==> src/rtl/calc_pkg.sv <==
// Shared key codes, operator encodings, FSM state types and
// the keypad column/row decode used by the calculator front-end.
package calc_pkg;

    localparam logic [3:0] KEY_ADD = 4'hA;
    localparam logic [3:0] KEY_SUB = 4'hB;
    localparam logic [3:0] KEY_MUL = 4'hC;
    localparam logic [3:0] KEY_DIV = 4'hD;
    localparam logic [3:0] KEY_EQ  = 4'hE;
    localparam logic [3:0] KEY_CLR = 4'hF;

    typedef enum logic [1:0] {
        OP_ADD = 2'b00,
        OP_SUB = 2'b01,
        OP_MUL = 2'b10,
        OP_DIV = 2'b11
    } op_e;

    typedef enum logic [1:0] {
        ENTER_A = 2'b00,
        ENTER_B = 2'b01,
        PENDING = 2'b10,
        DONE    = 2'b11
    } entry_state_e;

    typedef enum logic {
        RELEASED = 1'b0,
        PRESSED  = 1'b1
    } deb_state_e;

    // row 11 is the top row of the pad
    function automatic logic [3:0] decode_key(
        input logic [1:0] col,
        input logic [1:0] row
    );
        logic [3:0] k;
        case ({col, row})
            4'b00_11: k = 4'h1;
            4'b00_10: k = 4'h4;
            4'b00_01: k = 4'h7;
            4'b00_00: k = KEY_CLR;
            4'b01_11: k = 4'h2;
            4'b01_10: k = 4'h5;
            4'b01_01: k = 4'h8;
            4'b01_00: k = 4'h0;
            4'b10_11: k = 4'h3;
            4'b10_10: k = 4'h6;
            4'b10_01: k = 4'h9;
            4'b10_00: k = KEY_EQ;
            4'b11_11: k = KEY_ADD;
            4'b11_10: k = KEY_SUB;
            4'b11_01: k = KEY_MUL;
            default:  k = KEY_DIV;
        endcase
        return k;
    endfunction

    function automatic op_e key_to_op(input logic [3:0] k);
        return op_e'(k[1:0] + 2'b10);
    endfunction

endpackage

==> src/rtl/key_debounce.sv <==
// Keypad column scanner: one scan result per four cycles, then a
// press/release debounce that emits a single event per press.
module key_debounce
    import calc_pkg::*;
#(
    parameter int DEBOUNCE_SCANS = 4
) (
    input  logic       clock,
    input  logic       reset,
    input  logic       row_hit,
    input  logic [1:0] row_code,
    output logic [1:0] col_selector,
    output logic       key_valid,
    output logic [3:0] key,
    output logic       keytype
);

    localparam int CW = $clog2(DEBOUNCE_SCANS + 1);
    localparam logic [CW-1:0] CNT_MAX = CW'(DEBOUNCE_SCANS);

    logic [1:0]    col_q;
    logic          seen_q;
    logic          ghost_q;
    logic [3:0]    code_q;
    deb_state_e    state_q;
    logic [3:0]    cand_q;
    logic [CW-1:0] match_q;
    logic [CW-1:0] rel_q;
    logic          valid_q;
    logic [3:0]    key_q;
    logic          type_q;

    logic          scan_end;
    logic          seen_prev;
    logic          ghost_prev;
    logic          scan_seen;
    logic          scan_ghost;
    logic          scan_empty;
    logic [3:0]    scan_code;
    logic [CW-1:0] match_nxt;
    logic [CW-1:0] rel_nxt;

    // accumulators restart at column 0 so a scan never sees stale hits
    always_comb begin
        seen_prev  = seen_q & (col_q != 2'd0);
        ghost_prev = ghost_q & (col_q != 2'd0);
        scan_seen  = seen_prev | row_hit;
        scan_ghost = ghost_prev | (seen_prev & row_hit);
        scan_empty = ~scan_seen;
        scan_code  = row_hit ? decode_key(col_q, row_code) : code_q;
        scan_end   = (col_q == 2'd3);
        match_nxt  = CW'(1);
        if (scan_code == cand_q && match_q != '0)
            match_nxt = match_q + 1'b1;
        rel_nxt    = rel_q + 1'b1;
    end

    always_ff @(posedge clock) begin
        if (reset) begin
            col_q   <= 2'd0;
            seen_q  <= 1'b0;
            ghost_q <= 1'b0;
            code_q  <= 4'd0;
            state_q <= RELEASED;
            cand_q  <= 4'd0;
            match_q <= '0;
            rel_q   <= '0;
            valid_q <= 1'b0;
            key_q   <= 4'd0;
            type_q  <= 1'b1;
        end else begin
            col_q   <= col_q + 2'd1;
            seen_q  <= scan_seen;
            ghost_q <= scan_ghost;
            code_q  <= scan_code;
            valid_q <= 1'b0;
            if (scan_end) begin
                if (scan_ghost) begin
                    match_q <= '0;
                    rel_q   <= '0;
                end else begin
                    unique case (state_q)
                        RELEASED: begin
                            if (scan_empty) begin
                                match_q <= '0;
                            end else if (match_nxt == CNT_MAX) begin
                                valid_q <= 1'b1;
                                key_q   <= scan_code;
                                type_q  <= (scan_code <= 4'd9);
                                state_q <= PRESSED;
                                match_q <= '0;
                                rel_q   <= '0;
                            end else begin
                                cand_q  <= scan_code;
                                match_q <= match_nxt;
                            end
                        end
                        PRESSED: begin
                            if (!scan_empty) begin
                                rel_q <= '0;
                            end else if (rel_nxt == CNT_MAX) begin
                                state_q <= RELEASED;
                                rel_q   <= '0;
                                match_q <= '0;
                            end else begin
                                rel_q <= rel_nxt;
                            end
                        end
                    endcase
                end
            end
        end
    end

    assign col_selector = col_q;
    assign key_valid    = valid_q;
    assign key          = key_q;
    assign keytype      = type_q;

endmodule

==> src/rtl/calc_input_ctrl.sv <==
// Calculator front-end: debounced keypad feeding the operand-entry
// FSM that hands a complete operation to the arithmetic unit.
module calc_input_ctrl
    import calc_pkg::*;
#(
    parameter int DEBOUNCE_SCANS = 4,
    parameter int DIGITS         = 4
) (
    input  logic                  clock,
    input  logic                  reset,
    input  logic                  row_hit,
    input  logic [1:0]            row_code,
    output logic [1:0]            col_selector,
    output logic                  key_valid,
    output logic [3:0]            key,
    output logic                  keytype,
    output logic [4*DIGITS-1:0]   operand_a,
    output logic [4*DIGITS-1:0]   operand_b,
    output logic [1:0]            op,
    output logic                  calc_start,
    input  logic                  calc_ready,
    output logic [1:0]            entry_state
);

    localparam int W  = 4 * DIGITS;
    localparam int NW = $clog2(DIGITS + 1);
    localparam logic [NW-1:0] DMAX = NW'(DIGITS);

    key_debounce #(
        .DEBOUNCE_SCANS(DEBOUNCE_SCANS)
    ) u_deb (
        .clock       (clock),
        .reset       (reset),
        .row_hit     (row_hit),
        .row_code    (row_code),
        .col_selector(col_selector),
        .key_valid   (key_valid),
        .key         (key),
        .keytype     (keytype)
    );

    entry_state_e  state_q;
    logic [W-1:0]  a_q;
    logic [W-1:0]  b_q;
    logic [NW-1:0] na_q;
    logic [NW-1:0] nb_q;
    op_e           op_q;
    logic          start_q;

    logic          is_op;
    logic [W-1:0]  a_shift;
    logic [W-1:0]  b_shift;

    always_comb begin
        is_op   = (key >= KEY_ADD) && (key <= KEY_DIV);
        a_shift = (a_q << 4) | W'(key);
        b_shift = (b_q << 4) | W'(key);
    end

    always_ff @(posedge clock) begin
        if (reset || (key_valid && key == KEY_CLR)) begin
            state_q <= ENTER_A;
            a_q     <= '0;
            b_q     <= '0;
            na_q    <= '0;
            nb_q    <= '0;
            op_q    <= OP_ADD;
            start_q <= 1'b0;
        end else begin
            unique case (state_q)
                ENTER_A: if (key_valid) begin
                    if (keytype && na_q != DMAX) begin
                        a_q  <= a_shift;
                        na_q <= na_q + 1'b1;
                    end else if (is_op) begin
                        op_q    <= key_to_op(key);
                        state_q <= ENTER_B;
                    end
                end
                ENTER_B: if (key_valid) begin
                    if (keytype && nb_q != DMAX) begin
                        b_q  <= b_shift;
                        nb_q <= nb_q + 1'b1;
                    end else if (is_op && nb_q == '0) begin
                        op_q <= key_to_op(key);
                    end else if (key == KEY_EQ) begin
                        state_q <= PENDING;
                        start_q <= 1'b1;
                    end
                end
                PENDING: if (start_q && calc_ready) begin
                    state_q <= DONE;
                    start_q <= 1'b0;
                end
                DONE: if (key_valid && keytype) begin
                    a_q     <= W'(key);
                    b_q     <= '0;
                    na_q    <= NW'(1);
                    nb_q    <= '0;
                    state_q <= ENTER_A;
                end
            endcase
        end
    end

    assign operand_a   = a_q;
    assign operand_b   = b_q;
    assign op          = op_q;
    assign calc_start  = start_q;
    assign entry_state = state_q;

endmodule
==> config.mk <==
export PLATFORM = asap7
export DESIGN_NAME = calc_input_ctrl
export DESIGN_NICKNAME = d
export VERILOG_FILES = /design/src/rtl/calc_pkg.sv /design/src/rtl/key_debounce.sv /design/src/rtl/calc_input_ctrl.sv
export SDC_FILE = /design/constraint.sdc
export NUM_CORES = 1
export LEC_CHECK = 0
export BUFFER_PORTS_ARGS = -buffer_cell BUFx2_ASAP7_75t_R
export CORE_UTILIZATION = 52
export CORNER = BC
export DETAILED_ROUTE_END_ITERATION = 10
export PLACE_DENSITY_LB_ADDON = 0.15
export SLEW_MARGIN = 30
export SYNTH_ARGS = -nofsm -noshare
export SYNTH_HDL_FRONTEND = slang
export SYNTH_SLANG_ARGS = --single-unit
==> constraint.sdc <==
# times in ps, capacitances in fF
create_clock -name clock -period 380 [get_ports clock]
set_input_delay 19 -clock clock [delete_from_list [all_inputs] [get_ports clock]]
set_output_delay 19 -clock clock [all_outputs]
set_load 2 [all_outputs]
==> key figures <==
Setup path
  – Buf+Inv Stages, Crit Path: 0
  – Setup CP Type: flop to flop
  – Max FO, Critical Path: 18
  – Worst-path cell chain: NOR2x1 > OA211x2 > AO21x1 > OR5x1 > OR5x2 > OR5x1 > NOR2x1
  – R2R cell count: 7
  – CP required: 415 ps
  – Critical path's top delay family: simple AND/OR/NAND/NOR gates
  – R2r setup slk: 76 ps
  – CP Data Arrival Time: 339 ps
  – CP peak stage delay: 85 ps
  – Worst r2r src: u_deb.col_selector[0]
  – Worst setup EP type: flop
  – Reg-to-Reg End: u_deb.key_valid
  – Critical Path Source Type: flop
  – Critical path's slowest cell: DFFHQNx1

Pwr
  – Pwr Density: 8500 mW/mm^2
  – Leak: 38.9 nW
  – Max IR drop VDD: 2.50 mV

Logic synthesis
  – Yosys reg bits: 68
  – Mapped Area: 54.4 um^2
  – Post-synthesis sequential area ratio: 36.4%
  – Post-synth net total: 455
  – Adder-cell share of the synthesized area: 0%
  – YS warnings: 1
  – Simple-Gate Fraction of Synth Area: 26.6%
  – Area share of xor/xnor cells in the synthesized design: 1.77%
  – Yosys cell types: 33
  – Compound-Gate Fraction of Synth Area: 25.5%
  – Synthesized area per cell: 0.121 um^2
  – Largest family of logic cells by synthesized area: simple AND/OR/NAND/NOR gates
  – Post-Synthesis Cells: 449

CTS
  – Post_cts resized: 0
  – Clock-pin transition on the worst setup and hold timing paths: 24 ps
  – Clock latency on the worst-skew pair: 46 ps
  – Max Root-Sink Buffers: 2
  – H-tree lvl count: 3
  – # Post-CTS Setup Buffers: 0
  – Cts-stage hold buffer count: 0
  – CTS tree: built
  – Number of CTS-inserted buffers: 9
  – Root Driver: BUFx2
  – Clock sinks: 68

Die
  – Placement row count: 37
  – Die span in x: 12.2 um
  – Ports: 51
  – Die span in y: 12.2 um
  – Core footprint: 101 um^2
  – Starting Density: 53.7%
  – Total die area: 150 um^2

Drt
  – Pre-antenna DRT Iters: 4
  – Routed Antenna Nets: 0
  – Via-to-Cell Ratio: 6.88
  – Routed WL: 956 um
  – DR iter-0 viols: 82
  – DRC Markers: 0
  – Vias after detailed routing: 3852
  – Wire per inst: 1.71 um

Global routing
  – First-pass GRT wire length: 1580 um
  – Vias in the first global route: 3524
  – Total GRT Usage: 7.90%
  – Global route total overflow: 0
  – Largest net degree at the start of global routing: 30

Final layout
  – Most common cell after layout, fill and taps aside: DFFHQNx1
  – Fin util: 58.6%
  – Fraction of layout cells with a size suffix above 1: 37.4%
  – Nets: 487
  – Antenna fix cells: 0
  – Highest-count cells in the layout ignoring fill and taps: DFFHQNx1, INVx1, BUFx2, OA21x2, NOR2x1
  – Area growth from synthesis to layout: 9.27%

Worst hold path
  – Hold Path Stages: 2
  – Class of the worst hold path: primary input to flop
  – Worst Hold Endpoint: u_deb.key_valid
  – Worst hold path startpoint: reset

Run status
  – Status: complete, no violations

Timing
  – Worst Tran Pin Value: 119 ps
  – Setup skew after layout: 3.35 ps
  – Tmin final: 304 ps
  – RSZ-0062 raised after global routing: false
  – Peak Freq: 3290 MHz
  – Period utilisation layout: 80.0%
  – Max transition margin: 62.9%
  – Final setup vio count: 0
  – Worst hold slack: 9.65 ps
  – Count of pins over their slew limit: 0
  – Sum Neg Setup Slack: 0 ps
  – Fin. Hold Viols: 0

Place
  – Routability Congestion: 0.514
  – DP HPWL: 682 um
  – IO buf count: 50

Job
  – # Max-Cap Violations: 0
## worst register-to-register path: stages, from the launching register on
cell and delay [ps]:
DFFHQNx1 85, NOR2x1 24, OA211x2 30, AO21x1 16, OR5x1 35, OR5x2 56, OR5x1 40, NOR2x1 8
## area by class of cell
class                   instances  area (um^2)
fillers                       569         41.9
multi-input cells             286         29.3
flip-flops and latches         68         19.8
repair buffers                 51         3.73
inverters                      65         2.89
well taps                      74         2.16
clock buffers                  16         1.53
## cells in the mapped netlist, drive strengths merged
| cell | number | area [um^2] |
|---|---|---|
| INV | 65 | 2.89 |
| AO211 | 1 | 0.233 |
| AOI22 | 2 | 0.292 |
| AO221 | 3 | 0.437 |
| NOR2 | 33 | 2.89 |
| OA211 | 20 | 2.33 |
| BUF | 30 | 2.38 |
| AOI211 | 1 | 0.175 |
| OA221 | 2 | 0.467 |
| AND4 | 8 | 0.816 |
| OR4 | 6 | 0.612 |
| AND5 | 1 | 0.117 |
| AND2 | 31 | 2.71 |
| OR5 | 4 | 0.481 |
| OR3 | 19 | 1.66 |
| OAI21 | 6 | 0.700 |
| XOR2 | 5 | 0.802 |
| OA21 | 43 | 4.39 |
| AO21 | 32 | 2.80 |
| OR2 | 4 | 0.350 |
| AOI221 | 3 | 0.612 |
| NOR3 | 3 | 0.481 |
| XNOR2 | 1 | 0.160 |
| DFFHQN | 68 | 19.8 |
| NAND2 | 18 | 1.57 |
| OA31 | 5 | 1.09 |
| AOI21 | 3 | 0.350 |
| AND3 | 32 | 2.80 |
## state kept, by name, summed over array words and instances, names as in the netlist, 2 cells and up
name,cells
u_deb.code_q,4
na_q,3
nb_q,3
u_deb.col_selector,2
u_deb.rel_q,3
entry_state,2
operand_a,16
op,2
u_deb.match_q,3
u_deb.cand_q,4
operand_b,16
u_deb.key,4
## layer usage
metal | global-route usage, % | wire length (um) | vias up
M7 | 0 | 0 | -
M6 | 0 | 0 | 0
M5 | 2.63 | 31 | 0
M4 | 1.76 | 53 | 44
M3 | 16.4 | 486 | 167
M2 | 17.6 | 385 | 2059
M1 | - | - | 1582
## worst max-delay path by stage
stage / depth (start not counted) / slack (ps) / start / end
global placement: 7 / 83 / u_deb.col_selector[0] / u_deb.keytype
floorplan: 8 / 124 / u_deb.col_selector[1] / u_deb.key_valid
detailed placement: 7 / 80 / u_deb.col_selector[0] / u_deb.keytype
finish: 7 / 76 / u_deb.col_selector[0] / u_deb.key_valid
global route: 7 / 67 / u_deb.col_selector[0] / u_deb.key_valid
CTS: 7 / 79 / u_deb.col_selector[0] / u_deb.key_valid
## power by group
part	internal, mW	switching [mW]	leakage (nW)
Sequential	0.272	0.00618	11.1
Combinational	0.0220	0.0277	26.7
Clock	0.0862	0.0918	1.11
## logic make-up after synthesis
kind of cell,Yosys count
simple gates,159
xor+xnor,6
compound gates,121
buf+inv,95
flops,68
## stage by stage
| step | cell area [um^2] | std cells | total power [mW] | setup slack, ps |
|---|---|---|---|---|
| after floorplan | 54.4 | 449 | 0.335 | 124 |
| final | 59.5 | 560 | 0.505 | 76.0 |
| after global routing | 59.5 | 560 | 0.518 | 67.0 |
| after CTS | 59.5 | 560 | 0.508 | 78.9 |
| after detailed placement | 57.9 | 544 | 0.338 | 80.2 |
| after global placement | 57.9 | 544 | 0.338 | 83.2 |
Power figures use the tool's default switching activity.
